$ cat config.mk
export PLATFORM = ihp-sg13g2
export DESIGN_NAME = gpio_apb_requester
export DESIGN_NICKNAME = d
export VERILOG_FILES = /design/src/rtl/gpio_apb_requester_pkg.sv /design/src/rtl/gpio_apb_requester_timeout.sv /design/src/rtl/gpio_apb_requester.sv
export SDC_FILE = /design/constraint.sdc
export NUM_CORES = 1
export LEC_CHECK = 0
export ABC_AREA = 1
export BUFFER_PORTS_ARGS = -buffer_cell sg13g2_buf_2
export CORE_UTILIZATION = 55
export CTS_BUF_LIST = sg13g2_buf_16
export CTS_CLUSTER_SIZE = 7
export DETAILED_ROUTE_END_ITERATION = 12
export PLACE_DENSITY = 0.89
export SLEW_MARGIN = 20
export SYNTH_ARGS = -nofsm -noshare
export SYNTH_HDL_FRONTEND = slang
export SYNTH_HIERARCHICAL = 1
export SYNTH_SLANG_ARGS = --single-unit
export TNS_END_PERCENT = 20
$ cat constraint.sdc
create_clock -name clk -period 3.54 [get_ports clk]
set_input_delay 1.062 -clock clk [delete_from_list [all_inputs] [get_ports clk]]
set_output_delay 1.062 -clock clk [all_outputs]
set_load 0.02 [all_outputs]
$ cat src/rtl/gpio_apb_requester_pkg.sv
// Shared types for the GPIO APB requester.
//   state_e : requester FSM states (IDLE, SETUP, ACCESS, RESP).
//   cmd_t   : captured command (address, direction, write data, strobes).
//   rsp_t   : captured response (read data, error, timeout flag).
// The field widths follow the GPIO CSR window (12-bit byte address,
// 32-bit data). The top converts its port widths into these fields.
package gpio_apb_requester_pkg;

    localparam int unsigned PKG_ADDR_W = 12;
    localparam int unsigned PKG_DATA_W = 32;
    localparam int unsigned PKG_STRB_W = PKG_DATA_W / 8;

    typedef enum logic [1:0] {
        IDLE   = 2'd0,
        SETUP  = 2'd1,
        ACCESS = 2'd2,
        RESP   = 2'd3
    } state_e;

    typedef struct packed {
        logic [PKG_ADDR_W-1:0] addr;
        logic                  write;
        logic [PKG_DATA_W-1:0] wdata;
        logic [PKG_STRB_W-1:0] strb;
    } cmd_t;

    typedef struct packed {
        logic [PKG_DATA_W-1:0] rdata;
        logic                  slverr;
        logic                  timeout;
    } rsp_t;

    // Reads never carry byte strobes onto the bus.
    function automatic logic [PKG_STRB_W-1:0] masked_strb(
        input logic                  write,
        input logic [PKG_STRB_W-1:0] strb
    );
        logic [PKG_STRB_W-1:0] result;
        if (write) begin
            result = strb;
        end else begin
            result = {PKG_STRB_W{1'b0}};
        end
        return result;
    endfunction

endpackage

$ cat src/rtl/gpio_apb_requester_timeout.sv
// ACCESS-phase watchdog counter for the GPIO APB requester.
//   clk, rst_n : clock and asynchronous active-low reset.
//   clear      : zero the counter (asserted when a command is accepted).
//   enable     : one more ACCESS cycle passed without pready.
//   expire     : the cycle being counted now is the TIMEOUT_CYCLES-th one,
//                so the transfer must be abandoned at the next edge.
// TIMEOUT_CYCLES = 0 removes the counter and holds expire low.
module gpio_apb_requester_timeout
    import gpio_apb_requester_pkg::*;
#(
    parameter int unsigned TIMEOUT_CYCLES = 256
) (
    input  logic clk,
    input  logic rst_n,
    input  logic clear,
    input  logic enable,
    output logic expire
);

    localparam int unsigned CNT_W = $clog2(TIMEOUT_CYCLES) + 1;

    generate
        if (TIMEOUT_CYCLES == 0) begin : g_disabled
            logic unused_inputs_s;
            assign unused_inputs_s = ^{clk, rst_n, clear, enable};
            assign expire          = 1'b0;
        end else begin : g_enabled
            localparam logic [CNT_W-1:0] LIMIT_M1 = CNT_W'(TIMEOUT_CYCLES - 1);
            localparam logic [CNT_W-1:0] CNT_MAX  = {CNT_W{1'b1}};

            logic [CNT_W-1:0] count_r;

            // Saturating count of ACCESS cycles without pready.
            always_ff @(posedge clk or negedge rst_n) begin
                if (!rst_n) begin
                    count_r <= {CNT_W{1'b0}};
                end else if (clear) begin
                    count_r <= {CNT_W{1'b0}};
                end else if (enable && (count_r != CNT_MAX)) begin
                    count_r <= count_r + CNT_W'(1);
                end else begin
                    count_r <= count_r;
                end
            end

            // The counter already holds the previous idle cycles, so this
            // cycle is the one that reaches the limit.
            assign expire = enable && (count_r == LIMIT_M1);
        end
    endgenerate

endmodule

$ cat src/rtl/gpio_apb_requester.sv
// APB4 requester: turns a valid/ready command stream into single APB
// transfers and returns read data / error status on a valid/ready
// response channel. One transfer is in flight at most; there is no
// command buffering.
// Ports:
//   clk, rst_n                         clock, async active-low reset
//   cmd_valid/cmd_ready                command handshake
//   cmd_addr/cmd_write/cmd_wdata/cmd_strb  command payload
//   rsp_valid/rsp_ready                response handshake
//   rsp_rdata/rsp_slverr/rsp_timeout   response payload
//   busy                               high whenever the FSM is not IDLE
//   paddr/pwrite/psel/penable/pstrb/pwdata  APB request outputs
//   prdata/pready/pslverr              APB completer inputs
// Every output is driven straight from a register.
module gpio_apb_requester
    import gpio_apb_requester_pkg::*;
#(
    parameter int unsigned ADDR_WIDTH     = 12,
    parameter int unsigned DATA_WIDTH     = 32,
    parameter int unsigned TIMEOUT_CYCLES = 256
) (
    input  logic                    clk,
    input  logic                    rst_n,
    input  logic                    cmd_valid,
    output logic                    cmd_ready,
    input  logic [ADDR_WIDTH-1:0]   cmd_addr,
    input  logic                    cmd_write,
    input  logic [DATA_WIDTH-1:0]   cmd_wdata,
    input  logic [DATA_WIDTH/8-1:0] cmd_strb,
    output logic                    rsp_valid,
    input  logic                    rsp_ready,
    output logic [DATA_WIDTH-1:0]   rsp_rdata,
    output logic                    rsp_slverr,
    output logic                    rsp_timeout,
    output logic                    busy,
    output logic [ADDR_WIDTH-1:0]   paddr,
    output logic                    pwrite,
    output logic                    psel,
    output logic                    penable,
    output logic [DATA_WIDTH/8-1:0] pstrb,
    output logic [DATA_WIDTH-1:0]   pwdata,
    input  logic [DATA_WIDTH-1:0]   prdata,
    input  logic                    pready,
    input  logic                    pslverr
);

    localparam int unsigned STRB_WIDTH = DATA_WIDTH / 8;

    state_e state_r;
    state_e state_next_s;
    cmd_t   cmd_r;
    cmd_t   cmd_next_s;
    rsp_t   rsp_r;
    rsp_t   rsp_next_s;
    logic   rsp_valid_r;
    logic   rsp_valid_next_s;
    logic   psel_r;
    logic   psel_next_s;
    logic   penable_r;
    logic   penable_next_s;
    logic   cmd_ready_r;
    logic   busy_r;
    logic   accept_s;
    logic   wait_s;
    logic   expire_s;

    assign wait_s = (state_r == ACCESS) && !pready;

    gpio_apb_requester_timeout #(
        .TIMEOUT_CYCLES (TIMEOUT_CYCLES)
    ) u_timeout (
        .clk    (clk),
        .rst_n  (rst_n),
        .clear  (accept_s),
        .enable (wait_s),
        .expire (expire_s)
    );

    // Next-state and next-register values for the transfer FSM.
    always_comb begin
        state_next_s     = state_r;
        cmd_next_s       = cmd_r;
        rsp_next_s       = rsp_r;
        rsp_valid_next_s = rsp_valid_r;
        psel_next_s      = 1'b0;
        penable_next_s   = 1'b0;
        accept_s         = 1'b0;

        case (state_r)
            IDLE: begin
                if (cmd_valid && cmd_ready_r) begin
                    accept_s         = 1'b1;
                    cmd_next_s.addr  = PKG_ADDR_W'(cmd_addr);
                    cmd_next_s.write = cmd_write;
                    cmd_next_s.wdata = PKG_DATA_W'(cmd_wdata);
                    cmd_next_s.strb  = masked_strb(cmd_write, PKG_STRB_W'(cmd_strb));
                    psel_next_s      = 1'b1;
                    state_next_s     = SETUP;
                end else begin
                    state_next_s = IDLE;
                end
            end

            SETUP: begin
                psel_next_s    = 1'b1;
                penable_next_s = 1'b1;
                state_next_s   = ACCESS;
            end

            ACCESS: begin
                // pready wins over an expiring counter in the same cycle.
                if (pready) begin
                    if (cmd_r.write) begin
                        rsp_next_s.rdata = {PKG_DATA_W{1'b0}};
                    end else begin
                        rsp_next_s.rdata = PKG_DATA_W'(prdata);
                    end
                    rsp_next_s.slverr  = pslverr;
                    rsp_next_s.timeout = 1'b0;
                    rsp_valid_next_s   = 1'b1;
                    cmd_next_s.strb    = {PKG_STRB_W{1'b0}};
                    state_next_s       = RESP;
                end else if (expire_s) begin
                    // Recovery abort: the bus is released without pready.
                    rsp_next_s.rdata   = {PKG_DATA_W{1'b0}};
                    rsp_next_s.slverr  = 1'b1;
                    rsp_next_s.timeout = 1'b1;
                    rsp_valid_next_s   = 1'b1;
                    cmd_next_s.strb    = {PKG_STRB_W{1'b0}};
                    state_next_s       = RESP;
                end else begin
                    psel_next_s    = 1'b1;
                    penable_next_s = 1'b1;
                    state_next_s   = ACCESS;
                end
            end

            RESP: begin
                if (rsp_ready) begin
                    rsp_valid_next_s = 1'b0;
                    state_next_s     = IDLE;
                end else begin
                    rsp_valid_next_s = 1'b1;
                    state_next_s     = RESP;
                end
            end

            default: begin
                rsp_valid_next_s = 1'b0;
                cmd_next_s.strb  = {PKG_STRB_W{1'b0}};
                state_next_s     = IDLE;
            end
        endcase
    end

    // State, capture and output registers.
    always_ff @(posedge clk or negedge rst_n) begin
        if (!rst_n) begin
            state_r     <= IDLE;
            cmd_r       <= {$bits(cmd_t){1'b0}};
            rsp_r       <= {$bits(rsp_t){1'b0}};
            rsp_valid_r <= 1'b0;
            psel_r      <= 1'b0;
            penable_r   <= 1'b0;
            cmd_ready_r <= 1'b0;
            busy_r      <= 1'b0;
        end else begin
            state_r     <= state_next_s;
            cmd_r       <= cmd_next_s;
            rsp_r       <= rsp_next_s;
            rsp_valid_r <= rsp_valid_next_s;
            psel_r      <= psel_next_s;
            penable_r   <= penable_next_s;
            cmd_ready_r <= (state_next_s == IDLE);
            busy_r      <= (state_next_s != IDLE);
        end
    end

    assign cmd_ready   = cmd_ready_r;
    assign busy        = busy_r;
    assign rsp_valid   = rsp_valid_r;
    assign rsp_rdata   = DATA_WIDTH'(rsp_r.rdata);
    assign rsp_slverr  = rsp_r.slverr;
    assign rsp_timeout = rsp_r.timeout;
    assign psel        = psel_r;
    assign penable     = penable_r;
    assign paddr       = ADDR_WIDTH'(cmd_r.addr);
    assign pwrite      = cmd_r.write;
    assign pwdata      = DATA_WIDTH'(cmd_r.wdata);
    assign pstrb       = STRB_WIDTH'(cmd_r.strb);

endmodule

Word level (Yosys, flattened, before mapping) --
Cells that the tools add are included.
Storage, ports and cells: register bits 99, latch bits 0, memory bits (writable) 0, memory bits (read-only) 0, input port bits 87, output and inout bits 88, word-level logic and storage cells 63, memories 0
Cells by class: add/subtract/negate cells 1, multipliers 0, div/mod/pow operators 0, order comparisons 0, eq/ne operators 7, shift operators 0, mux-type cells 25, bitwise operators 0, reduce and logical (&&, ||, !) cells 16
Operators by type and width (count):
- 34-bit 2-to-1 mux | 2
- 32-bit 2-to-1 mux | 1
- 9-bit 2-to-1 mux | 2
- 4-bit 2-to-1 mux | 4
- 2-bit nonzero test | 5
- 9-bit by 1-bit adder with 9-bit output (second input constant) | 1
- 9-bit by 8-bit equality test with 1-bit output (second input constant) | 1
- 1-bit 2-to-1 mux | 9
- 9-bit inequality test (second input constant) | 1
- 2-bit case mux with 4 select lines | 1
- 4-bit case mux with 2 select lines | 1
- 2-bit AND reduction | 3
- 2-bit equality test (second input constant) | 2
- 1-bit logical AND | 4
- 2-bit zero test | 2
- 2-bit 2-to-1 mux | 2
- 1-bit case mux with 2 select lines | 2
- 3-bit inequality test (second input constant) | 1
- 1-bit case mux with 3 select lines | 1
- 3-bit AND reduction | 1
- 2-bit by 1-bit equality test with 1-bit output (second input constant) | 1
- 2-bit inequality test (second input constant) | 1
- 1-bit zero test | 1

Longest topological paths before layout --
Gate-level depths: netlist of run 1.
word-level depth 7, mapped depth 14, mapped depth without buffers 14

By module --
Netlist of run 1, hierarchy kept.
By module, submodules not included:
- gpio_apb_requester | times used 1, cells an instance 429, area an instance 7168.7 µm², seq. area each 4409.0 µm²
- gpio_apb_requester_timeout | times used 1, cells an instance 70, area an instance 932.6 µm², seq. area each 440.9 µm²

Least setup slack after synthesis of run 1 --
No wires, ideal clock.
kind input -> register, start input port cmd_valid, end register u_timeout.g_enabled.count_r[1], library setup time 0.119 ns, arrival time 1.845 ns, path slack 1.575 ns, stages 12, path through nand2_1 inv_1 nand2_1 buf_4 buf_8 buf_8 inv_1 buf_1 inv_2 nand2_2 nand2_1 nand2_1
On the way: longest elaborated chain between the ends 4, elaborated cells on any way between the ends 5, those cells by class mux (3); reduce/logical (2)
Ends and longest elaborated chain:
- from (decl) | RTL line gpio_apb_requester.sv:24 | input logic cmd_valid,
- 1-bit logical AND (*) | RTL line gpio_apb_requester.sv:91 | if (cmd_valid && cmd_ready_r) begin
- 1-bit 2-to-1 mux (*) | RTL line gpio_apb_requester.sv:91
- 1-bit 2-to-1 mux (*) | RTL line gpio_apb_requester.sv:89 | case (state_r)
- via accept_s | RTL line gpio_apb_requester.sv:63 | logic accept_s;
- 9-bit 2-to-1 mux / 2-bit nonzero test (equally long branches)
- to (signal assigned) | RTL line gpio_apb_requester_timeout.sv:36 | count_r <= {CNT_W{1'b0}};
- to (signal assigned) | RTL line gpio_apb_requester_timeout.sv:38 | count_r <= {CNT_W{1'b0}};
- to (signal assigned) | RTL line gpio_apb_requester_timeout.sv:40 | count_r <= count_r + CNT_W'(1);
- to (decl) | RTL line gpio_apb_requester_timeout.sv:31 | logic [CNT_W-1:0] count_r;
The timed path passes the listed nets; every way through them passes the cells marked *. A chain may end at the register's enable or synchronous reset.

Final worst setup path of run 1 --
start input port pready, end register rsp_r (netlist bit rsp_rdata[15])
On the way: longest elaborated chain between the ends 5, elaborated cells on any way between the ends 6, those cells by class mux (1); reduce/logical (5)
Ends and longest elaborated chain:
- from (decl) | RTL line gpio_apb_requester.sv:43 | input logic pready,
- 1-bit zero test | RTL line gpio_apb_requester.sv:67 | assign wait_s = (state_r == ACCESS) && !pready;
- 1-bit logical AND | RTL line gpio_apb_requester.sv:67
- via wait_s | RTL line gpio_apb_requester.sv:64 | logic wait_s;
- 1-bit logical AND | RTL line gpio_apb_requester_timeout.sv:48 | assign expire = enable && (count_r == LIMIT_M1);
- via expire_s | RTL line gpio_apb_requester.sv:65 | logic expire_s;
- 2-bit nonzero test (no line)
- 2-bit AND reduction (no line)
- to (signal assigned) | RTL line gpio_apb_requester.sv:161 | rsp_r <= {$bits(rsp_t){1'b0}};
- to (signal assigned) | RTL line gpio_apb_requester.sv:170 | rsp_r <= rsp_next_s;
- to (decl) | RTL line gpio_apb_requester.sv:53 | rsp_t rsp_r;
The timed path passes the listed nets, and every way through them passes these cells.

==> results by group, run 1 <==
Route
  • Post-detailed-route DRC marker count: 0
  • Via count normalized by instance count: approximately 5.4
  • Total number of vias: 3917
  • Post-DR wirelength/cell: approximately 24 um
  • First-pass detailed-route iteration total: 4
  • Number of design-rule violations left by the first detailed-router iteration: between 200 and 250
  • Antenna Violating Nets Remaining: 0
  • Total length of routed wires: between 15 and 20 mm

Global routing
  • Grt ovf: 0
  • Number of global-route vias before repair: between 3000 and 4000
  • First-pass GRT wire length: 27.0 mm
  • Antenna violations before repair: 0
  • Total GRT Usage: about a tenth
  • Largest net degree at the start of global routing: 17

Timing
  • Post-layout min period: 2310 ps
  • Achievable clock frequency: 0.433 GHz
  • Max Slew Vio Count: 0
  • Setup repair after global routing missed its margin: false
  • Clock skew after layout: 3.94 ps
  • Final clock period utilization by the worst path: between 60 and 70%
  • Final sum of negative setup slack: 0 ps
  • Endpoints failing hold: 0
  • Slew margin rel.: between 90% and 100%
  • Number of max-fanout violations in the final report: 1
  • Fin Hold WS: 290 ps
  • Total of endpoints with negative setup slack in the final report: 0
  • Slew @ Worst Pin: 247 ps

Critical path
  • Slowest cell delay on critical path: 200 ps
  • Type of origin of the critical path: input port
  • Critical Path, Cell by Cell: buf_2, nor2_1, nand2_1, nor2_1, nor2_2, nor2_2, buf_1, buf_1, buf_1, nand2_1, o21ai_1
  • CP Data Required Time: around 3600 ps
  • Maximum fanout encountered on the critical timing path: 8
  • CP Data Arrival Time: 2370 ps
  • Critical path capture point type: register
  • Most prevalent standard cell on the critical path: sg13g2_buf_1
  • Crit path buf inv count: 4
  • Slowest cell on crit path: sg13g2_buf_1
  • Family of cells with the greatest summed delay on the critical path: simple AND/OR/NAND/NOR gates
  • Worst setup path class: in2reg

Clock network
  • Number of buffers inserted during clock tree synthesis: 17
  • Post-CTS setup buffer count: 0
  • Cts repair resizes: 0
  • CTS tree: built
  • CTS H-tree depth: 4
  • Clock-pin transition on the worst setup and hold timing paths: approximately 30 ps
  • Num Clock Sinks: approximately 100
  • Root Driver: sg13g2_buf_16
  • Clk Latency, worst-skew pair: 210 ps
  • Clock Path Buffers: 2
  • CTS hold repair buffers: 0

Floorplanning
  • Number of top-level design ports: 175
  • Die Width: 156 um
  • Starting density of the core: a little under three fifths
  • Die boundary height: approximately 160 um
  • Row Count: 31
  • Core area: ~14000 sq um
  • Die ar.: 24500 sq um
  • Number of tap cells inserted: 0

Placed design
  • Number of buffer cells added on primary ports: between 150 and 200
  • Final Wtd Congestion: 0.603
  • Cell area reported after detailed placement: ~9700 sq um
  • Estimated wirelength of the detail-placed design: between 10 and 15 mm

Synthesis
  • Cells after synthesis: 499
  • Post-synthesis xor/xnor area fraction: 0%
  • Mapped Avg Cell Area: approximately 16 sq um
  • Synthesized-area fraction occupied by ao, oa, aoi and oai cells: between 8 and 9%
  • Post-Synthesis Net Count: between 500 and 600
  • Synth warnings: 4
  • Share of synthesized area spent on multiplexers: 0%
  • Count of state elements after synthesis: just under 100
  • Largest family of logic cells by synthesized area: simple AND/OR/NAND/NOR gates
  • Simple-Gate Fraction of Synth Area: around 20%
  • Portion of the post-synthesis area used by sequential elements: approximately three fifths
  • Area of the mapped netlist: roughly 8100 sq um
  • Netlist cell types: 21

Pwr
  • Peak supply drop: about 6100 uV
  • Leak pwr: approximately 300 nW
  • Total power consumption of the routed design: 4.67 mW
  • Areal power density over the cells: 444 nW/um^2

Final layout
  • Post-route cell area: 10500 sq um
  • Top library cells by usage in the layout, fill and taps aside: 174 x sg13g2_buf_2, 111 x sg13g2_nand2_1, 107 x sg13g2_inv_1, 99 x sg13g2_dfrbpq_1, 77 x sg13g2_o21ai_1
  • Fill cell total of the finished layout: between 600 and 700
  • Area growth from synthesis to final layout: 29.8%
  • Number of nets in the finished design: between 800 and 900
  • Ant. Diodes: 0
  • Most common cell after layout, fill and taps aside: sg13g2_buf_2
  • Fraction of final layout cells with drive strength greater than 1: 27.9%
  • Share of the core filled with cells: between 70% and 80%

Job
  • Number of max-capacitance violations reported: 0

Outcome
  • Result of the run: finished with violations
  • Violated checks: fanout limit

Hold path
  • Path class of the lowest-slack min-delay path: reg2reg
area by class of cell:
| cell class | instances | area, sq um | share of cell area [%] |
|---|---|---|---|
| Multi-Input combinational cell | 281 | 2360 | 22.4 |
| Clock inverter | 13 | 70.8 | 0.673 |
| Clock buffer | 17 | 771 | 7.33 |
| Timing Repair Buffer | 224 | 1940 | 18.5 |
| Inverter | 96 | 526 | 5.00 |
| Sequential cell | 99 | 4850 | 46.1 |
sequential cells by signal, summed over array words and instances (netlist names), 2 cells and up:
register / count
pwdata: 32
rsp_rdata: 32
paddr: 12
state_r: 2
pstrb: 4
u_timeout/g_enabled.count_r: 9
routing by layer:
metal | wire [um] | GRT usage, % | up-vias
Metal5 | 0 | 0 | -
Metal1 | - | - | 2058
Metal4 | 368 | 0 | 0
Metal2 | 9520 | 24.8 | 1791
Metal3 | 7940 | 15.4 | 68
synth_stat cells:
cell,count,area [sq um]
sg13g2_nand2_1,111,806
sg13g2_dfrbpq_1,99,4850
sg13g2_inv_1,94,512
sg13g2_o21ai_1,77,699
sg13g2_nor2b_1,39,354
sg13g2_nand3_1,16,145
sg13g2_nor2_1,13,94.3
sg13g2_buf_8,11,259
sg13g2_buf_2,9,81.6
sg13g2_nor3_1,8,72.6
sg13g2_nand2_2,6,65.3
sg13g2_nor2_2,3,32.7
sg13g2_a21oi_1,2,18.1
sg13g2_buf_1,2,14.5
sg13g2_inv_2,2,14.5
sg13g2_nand2b_1,2,18.1
sg13g2_a22oi_1,1,10.8
sg13g2_buf_4,1,14.5
sg13g2_nand4_1,1,10.9
sg13g2_nor2b_2,1,12.7
sg13g2_nor3_2,1,16.3
power breakdown:
part | internal (mW) | total (mW) | switching, mW
registers | 2.23 | 2.42 | 0.193
clock network | 0.704 | 1.03 | 0.327
logic | 0.462 | 1.22 | 0.753
total | 3.39 | 4.67 | 1.27
stage by stage:
stage / cells / setup slack, ps
CTS: 730 / 1290
floorplan: 499 / 1580
global placement: 700 / 1240
finish: 730 / 1230
global route: 730 / 1150
detailed placement: 700 / 1130
tightest hold or removal path, delay by kind of cell (launching register included):
kind | cells | cell delay [ps]
flip-flops | 1 | 180
AND/OR/NAND/NOR | 1 | 40
AO/OA/AOI/OAI | 1 | 40
cells by family after synthesis:
logic type | count (synthesis)
DFF | 99
AOI/OAI and AO/OA | 80
and+or+nand+nor | 201
buffers and inverters | 119
worst paths after layout:
| check | from | to | slack [ps] | depth (start not counted) |
|---|---|---|---|---|
| min in group asynchronous | rst_n | paddr[5] | 1100 | 1 |
| setup reg to reg | u_timeout/g_enabled.count_r[0] | rsp_rdata[15] | 1490 | 15 |
| setup / recovery | pready | rsp_rdata[15] | 1230 | 11 |
| hold reg to reg | paddr[6] | paddr[6] | 290 | 2 |
| max in group asynchronous | rst_n | rsp_rdata[2] | 1720 | 4 |
| hold / removal | paddr[6] | paddr[6] | 290 | 2 |
Note: power is estimated with default switching activity, not from simulation.
==> run 2: changes to the inputs <==
--- a/config.mk
+++ b/config.mk
@@ -7,11 +7,11 @@
 export LEC_CHECK = 0
 export ABC_AREA = 1
 export BUFFER_PORTS_ARGS = -buffer_cell sg13g2_buf_2
-export CORE_UTILIZATION = 55
+export CORE_UTILIZATION = 46
 export CTS_BUF_LIST = sg13g2_buf_16
 export CTS_CLUSTER_SIZE = 7
 export DETAILED_ROUTE_END_ITERATION = 12
-export PLACE_DENSITY = 0.89
+export PLACE_DENSITY = 0.79
 export SLEW_MARGIN = 20
 export SYNTH_ARGS = -nofsm -noshare
 export SYNTH_HDL_FRONTEND = slang
==> constraint.sdc (replaced) <==
create_clock -name clk -period 2.06 [get_ports clk]
set_input_delay 0.618 -clock clk [delete_from_list [all_inputs] [get_ports clk]]
set_output_delay 0.618 -clock clk [all_outputs]
set_load 0.02 [all_outputs]
==> run 2 against run 1 <==
Compared with the run above: the flow still finishes with violations (fanout limit); via count down 3.4%; routed wire length fell by 4.7%; hold slack got worse by 3.8 ps; sequential cell count did not move; critical path type is now reg2reg; largest power group unchanged; clock-buffer cell count did not move; first-iteration DRC count fell by 29%; global-route usage fell by 1.6 points; largest cell class unchanged.
==> results by group, run 2 (synthesis results as in run 1) <==
Final layout
  • Number of nets in the finished design: 816 (+1.2%)
  • Fraction of final layout cells with drive strength greater than 1: 28.5% (+0.57 points)
  • Combined flip-flop and latch cell area: 4850 sq um (unchanged)
  • Ant. Diodes: 0 (unchanged)
  • Fill cell total of the finished layout: 852 (+34%)
  • Number of standard cells in the final layout excluding fillers: 740 (+1.4%)
  • Most common cell after layout, fill and taps aside: sg13g2_buf_2
  • Top library cells by usage in the layout, fill and taps aside: 178 x sg13g2_buf_2, 111 x sg13g2_nand2_1, 107 x sg13g2_inv_1, 99 x sg13g2_dfrbpq_1, 77 x sg13g2_o21ai_1
  • Footprint of the multi-input gates: 2360 sq um (unchanged)
  • Area growth from synthesis to final layout: 31.4%

Route
  • Number of design-rule violations left by the first detailed-router iteration: 158 (-29%)
  • Total length of routed wires: 17.0 mm (-4.7%)
  • First-pass detailed-route iteration total: 4 (unchanged)
  • Antenna Violating Nets Remaining: 0 (unchanged)
  • Total number of vias: 3785 (-3.4%)
  • Post-detailed-route DRC marker count: 0 (unchanged)
  • Via count normalized by instance count: 5.11 (-4.7%)
  • Post-DR wirelength/cell: 22.9 um (-6.0%)

Critical path
  • Maximum fanout encountered on the critical timing path: 8 (unchanged)
  • Critical Path, Cell by Cell: nand2_2, nor3_2, nand3_1, nor2b_2, inv_1, nor2b_1, nand2_1, nor2_1, nor2_2, nor2_2, buf_8, buf_1, nand2_1, o21ai_1
  • CP Data Required Time: 2130 ps (-1470 ps)
  • Reg2Reg Launch Point: u_timeout/g_enabled.count_r[0]
  • Slowest cell on crit path: sg13g2_dfrbpq_1
  • Destination of the worst register-to-register timing path: rsp_rdata[27]
  • Worst setup path class: reg2reg
  • Type of origin of the critical path: register
  • Slowest cell delay on critical path: 220 ps (+20 ps)
  • Critical path capture point type: register
  • CP Data Arrival Time: 1880 ps (-490 ps)
  • FF-to-FF path depth: 14 (-1)
  • Flop2flop setup slack: 250 ps (-1240 ps)

Clock network
  • CTS hold repair buffers: 0 (unchanged)
  • CTS H-tree depth: 4 (unchanged)
  • Clock-pin transition on the worst setup and hold timing paths: 30 ps (about the same)
  • Number of buffers inserted during clock tree synthesis: 17 (unchanged)
  • CTS tree: built
  • Cts repair resizes: 0 (unchanged)
  • Post-CTS setup buffer count: 0 (unchanged)
  • Clk Latency, worst-skew pair: 210 ps (about the same)
  • Root Driver: sg13g2_buf_16
  • Num Clock Sinks: 99 (unchanged)
  • Clock Path Buffers: 2 (unchanged)

Floorplanning
  • Die Width: 168 um (+7.3%)
  • Number of tap cells inserted: 0 (unchanged)
  • Die ar.: 28100 sq um (+15%)
  • Die boundary height: 168 um (+7.3%)
  • Starting density of the core: 47.8% (-9.4 points)
  • Row Count: 34 (+9.7%)
  • Core area: 17000 sq um (+20%)
  • Number of top-level design ports: 175 (unchanged)

Pwr
  • Total power consumption of the routed design: 8.01 mW (+72%)
  • Leak pwr: 474 nW (+54%)
  • Areal power density over the cells: 753 nW/um^2 (+70%)
  • Peak supply drop: 33500 uV (+450%)

Global routing
  • Antenna violations before repair: 0 (unchanged)
  • Largest net degree at the start of global routing: 17 (unchanged)
  • First-pass GRT wire length: 26.2 mm (-2.8%)
  • Total GRT Usage: 8.22% (-1.6 points)
  • Grt ovf: 0 (unchanged)
  • Number of global-route vias before repair: 3943 (-1.1%)

Timing
  • Setup repair after global routing missed its margin: false
  • Endpoints failing hold: 0 (unchanged)
  • Total of endpoints with negative setup slack in the final report: 0 (unchanged)
  • Achievable clock frequency: ~0.55 GHz
  • Number of max-fanout violations in the final report: 1 (unchanged)
  • Slew margin rel.: 90.6% (+0.43 points)
  • Clock skew after layout: 6.36 ps (+2.42 ps)
  • Post-layout min period: roughly 1800 ps
  • Max Slew Vio Count: 0 (unchanged)
  • Final clock period utilization by the worst path: 87.9%
  • Final sum of negative setup slack: 0 ps (unchanged)
  • Slew @ Worst Pin: 236 ps (-10.7 ps)

Outcome
  • Result of the run: finished with violations
  • Violated checks: fanout limit

Placed design
  • Number of buffer cells added on primary ports: 174 (unchanged)
  • Cell count after placement: 710 (+1.4%)
  • Final Wtd Congestion: 0.562 (-6.8%)
  • Estimated wirelength of the detail-placed design: 13.9 mm (-2.3%)

Job
  • Number of max-capacitance violations reported: 0 (unchanged)

Hold path
  • Startpoint of the worst hold path: pwdata[21]
  • Path class of the lowest-slack min-delay path: reg2reg
  • WHS Path Cells: 2 (unchanged)
  • Worst-case hold path end point: pwdata[21]
## run 2: area by class of cell
type                       instances  share of cell area [%]
sequential                        99                    45.6
timing repair buffer             234                    19.5
clock buffer                      17                    7.25
multi-input combinational        281                    22.1
inverter                          96                    4.94
clock inverter                    13                   0.665
## run 2: through the flow
step	worst slack (ps)	cell area (sq um)	hold WS (ps)	utilization, %
after global placement	355	9800	278	57.8
after detailed placement	275	9800	280	57.8
after global routing	10.5	10600	302	62.7
final	249	10600	286	62.7
after CTS	278	10600	288	62.7
after floorplan	539	8100	285	-
## run 2: layer usage
| metal | vias to the layer above | global-route usage, % | routed length (um) |
|---|---|---|---|
| Metal1 | 2070 | - | - |
| Metal4 | 2 | 0 | 206 |
| Metal2 | 1656 | 20.8 | 9050 |
| Metal5 | - | 0 | 6 |
| Metal3 | 57 | 13.0 | 7710 |
## run 2: critical path: cells and delay by family, from the launching register on
kind,cells,cell delay [ps]
AOI/OAI and AO/OA,1,60
buffers and inverters,3,330
DFF,1,220
and+or+nand+nor,10,1050
## run 2: report_power, final
group          switching (mW)  internal (mW)
logic                    1.27          0.824
registers               0.316           3.83
clock network           0.569           1.21
total                    2.15           5.86
## run 2: how the worst max path moves through the flow
stage	start	endpoint	slack (ps)
after floorplan	cmd_valid	u_timeout/g_enabled.count_r[1]	540
after global placement	pready	rsp_rdata[12]	350
after detailed placement	pready	rsp_rdata[28]	280
after CTS	u_timeout/g_enabled.count_r[0]	rsp_rdata[27]	280
after global routing	u_timeout/g_enabled.count_r[0]	rsp_rdata[27]	10
final	u_timeout/g_enabled.count_r[0]	rsp_rdata[27]	250
==> run 3: changes to the inputs <==
==> constraint.sdc (replaced) <==
create_clock -name clk -period 2.06 [get_ports clk]
set_input_delay 0.412 -clock clk [delete_from_list [all_inputs] [get_ports clk]]
set_output_delay 0.412 -clock clk [all_outputs]
set_load 0.02 [all_outputs]
==> run 3 against run 2 <==
Compared with the run above: the flow still finishes with violations (fanout limit); design area shrank 1.0%; fmax grew 1.8%; sequential power is essentially flat; hold slack improved by 0.84 ps; combinational power is essentially flat; sequential cell count stayed put; global-route usage decreased by 0.26 points; clock skew down 0.67 ps; critical path type unchanged; largest power group unchanged.
==> results by group, run 3 (synthesis results as in run 1) <==
Floorplanning
  • Row Count: 34 (unchanged)
  • Number of top-level design ports: 175 (unchanged)
  • Die boundary height: 168 um (unchanged)
  • Starting density of the core: 47.8% (unchanged)
  • Number of tap cells inserted: 0 (unchanged)
  • Core area: 17000 sq um (unchanged)
  • Die Width: 168 um (unchanged)
  • Die ar.: 28100 sq um (unchanged)

Timing
  • Setup repair after global routing missed its margin: false
  • Slew margin rel.: 90.7% (+0.10 points)
  • Number of max-fanout violations in the final report: 1 (unchanged)
  • Total of endpoints with negative setup slack in the final report: 0 (unchanged)
  • Post-layout min period: 1780 ps (-31.2 ps)
  • Max Slew Vio Count: 0 (unchanged)
  • Final sum of negative setup slack: 0 ps (unchanged)
  • Final clock period utilization by the worst path: 86.4% (-1.5 points)
  • Slew @ Worst Pin: 234 ps (-2.53 ps)
  • Achievable clock frequency: 0.562 GHz (+1.8%)
  • Endpoints failing hold: 0 (unchanged)
  • Clock skew after layout: 5.70 ps (-0.666 ps)

Global routing
  • Grt ovf: 0 (unchanged)
  • Number of global-route vias before repair: 3929 (-0.36%)
  • Antenna violations before repair: 0 (unchanged)
  • Largest net degree at the start of global routing: 17 (unchanged)
  • First-pass GRT wire length: 25.7 mm (-2.1%)
  • Total GRT Usage: 7.96% (-0.26 points)

Clock network
  • Clock Path Buffers: 2 (unchanged)
  • Num Clock Sinks: 99 (unchanged)
  • CTS hold repair buffers: 0 (unchanged)
  • Post-CTS setup buffer count: 0 (unchanged)
  • Clk Latency, worst-skew pair: 210 ps (about the same)
  • Number of buffers inserted during clock tree synthesis: 17 (unchanged)
  • Cts repair resizes: 0 (unchanged)
  • Clock-pin transition on the worst setup and hold timing paths: 30 ps (about the same)
  • CTS H-tree depth: 4 (unchanged)
  • CTS tree: built
  • Root Driver: sg13g2_buf_16

Route
  • Post-detailed-route DRC marker count: 0 (unchanged)
  • Via count normalized by instance count: 5.06 (-1.0%)
  • Post-DR wirelength/cell: 22.8 um (-0.61%)
  • First-pass detailed-route iteration total: 4 (unchanged)
  • Total number of vias: 3701 (-2.2%)
  • DRT Metal2 WL: 8.91 mm (-1.6%)
  • Routed wire length on Metal4: 109 um (-47%)
  • Number of design-rule violations left by the first detailed-router iteration: 129 (-18%)
  • Sum of Metal3 wire segment lengths after detailed routing: 7.66 mm (-0.75%)
  • Total length of routed wires: 16.7 mm (-1.8%)
  • Antenna Violating Nets Remaining: 0 (unchanged)

Critical path
  • Maximum fanout encountered on the critical timing path: 8 (unchanged)
  • Start point of the critical path: u_timeout/g_enabled.count_r[0]
  • Type of origin of the critical path: register
  • Reg2Reg Launch Point: u_timeout/g_enabled.count_r[0]
  • Destination of the worst register-to-register timing path: rsp_rdata[12]
  • CP Data Required Time: 2130 ps (about the same)
  • Critical path capture point type: register
  • Critical path capture point: rsp_rdata[12]
  • Flop2flop setup slack: 280 ps (+30 ps)
  • Worst setup path class: reg2reg
  • FF-to-FF path depth: 14 (unchanged)
  • CP Data Arrival Time: 1850 ps (-30 ps)

Final layout
  • Top library cells by usage in the layout, fill and taps aside: 176 x sg13g2_buf_2, 111 x sg13g2_nand2_1, 107 x sg13g2_inv_1, 99 x sg13g2_dfrbpq_1, 77 x sg13g2_o21ai_1
  • Most common cell after layout, fill and taps aside: sg13g2_buf_2
  • Number of nets in the finished design: 807 (-1.1%)
  • Fraction of final layout cells with drive strength greater than 1: 28.3% (-0.20 points)
  • Area growth from synthesis to final layout: 30.0%
  • Fill cell total of the finished layout: 866 (+1.6%)
  • Ant. Diodes: 0 (unchanged)
  • Post-route cell area: 10500 sq um (-1.0%)

Hold path
  • Path class of the lowest-slack min-delay path: reg2reg

Pwr
  • Cell internal pwr: 5.84 mW (-0.45%)
  • Clock share of power: 22.3% (about the same)
  • Areal power density over the cells: 757 nW/um^2 (+0.54%)
  • Combinational cell fraction of total power: 25.8% (-0.3 points)
  • Net switching fraction of the power: 26.8% (-0.040 points)
  • P_sw: 2.14 mW (-0.65%)
  • Leak pwr: 478 nW (+0.69%)
  • Proportion of power drawn by flip-flops and latches: 51.9% (+0.2 points)
  • Peak supply drop: 20200 uV (-40%)

Placed design
  • Cell area reported after detailed placement: 9690 sq um (-1.1%)
  • Final Wtd Congestion: 0.575 (+2.2%)
  • Estimated wirelength of the detail-placed design: 13.8 mm (-0.92%)
  • Number of buffer cells added on primary ports: 174 (unchanged)

Outcome
  • Result of the run: finished with violations
  • Violated checks: fanout limit

Job
  • Number of max-capacitance violations reported: 0 (unchanged)
## run 3: worst min-delay path by stage
stage                                               from                             end  depth (start not counted)
final                                         pwdata[13]                      pwdata[13]                          2
after global routing                          pwdata[12]                      pwdata[12]                          2
after CTS                                      paddr[11]                       paddr[11]                          2
after detailed placement                       paddr[11]                       paddr[11]                          2
after global placement                        pwdata[20]                      pwdata[20]                          2
after floorplan           u_timeout/g_enabled.count_r[8]  u_timeout/g_enabled.count_r[8]                          2
## run 3: power by group through the flow
stage	registers, mW	clock network (mW)	logic, mW
3_3_place_gp	4.14	0	2.01
4_1_cts	4.15	1.80	2.08
2_1_floorplan	4.56	0	0.761
5_1_grt	4.21	1.88	2.24
6_report	4.14	1.78	2.06
3_5_place_dp	4.15	0	2.08
## run 3: critical path: stages (launching register included)
cell             delay, ps
sg13g2_dfrbpq_1        220
sg13g2_nand2_2          90
sg13g2_nor3_2          130
sg13g2_nand3_1         140
sg13g2_nor2b_2         110
sg13g2_inv_1            50
sg13g2_nor2b_1          80
sg13g2_nand2_1          90
sg13g2_nor2_1           90
sg13g2_nor2_2           60
sg13g2_nor2_2          120
sg13g2_buf_1           170
sg13g2_buf_1           180
sg13g2_nand2_1          80
sg13g2_o21ai_1          50
## run 3: per-stage QoR
stage	hold WS (ps)	util, %	power [mW]	instances	setup WS, ps
2_1_floorplan	285	-	5.32	499	709
3_3_place_gp	277	57.1	6.16	701	408
3_5_place_dp	281	57.1	6.23	701	302
4_1_cts	289	62.1	8.03	731	290
5_1_grt	302	62.1	8.34	731	103
6_report	287	62.1	7.97	731	280
## run 3: layout make-up
cell class                 instances  area [sq um]  share of cell area (%)
sequential                        99          4850                    46.0
timing repair buffer             225          1960                    18.6
multi-input combinational        281          2360                    22.4
clock inverter                    13          70.8                   0.672
inverter                          96           526                    5.00
clock buffer                      17           771                    7.32
## run 3: metal layers
metal | part of all wire (%) | up-vias | track usage, %
Metal5 | 0 | - | 0
Metal1 | - | 2047 | -
Metal2 | 53 | 1623 | 19.3
Metal3 | 46 | 31 | 13.2
Metal4 | 0.65 | 0 | 0
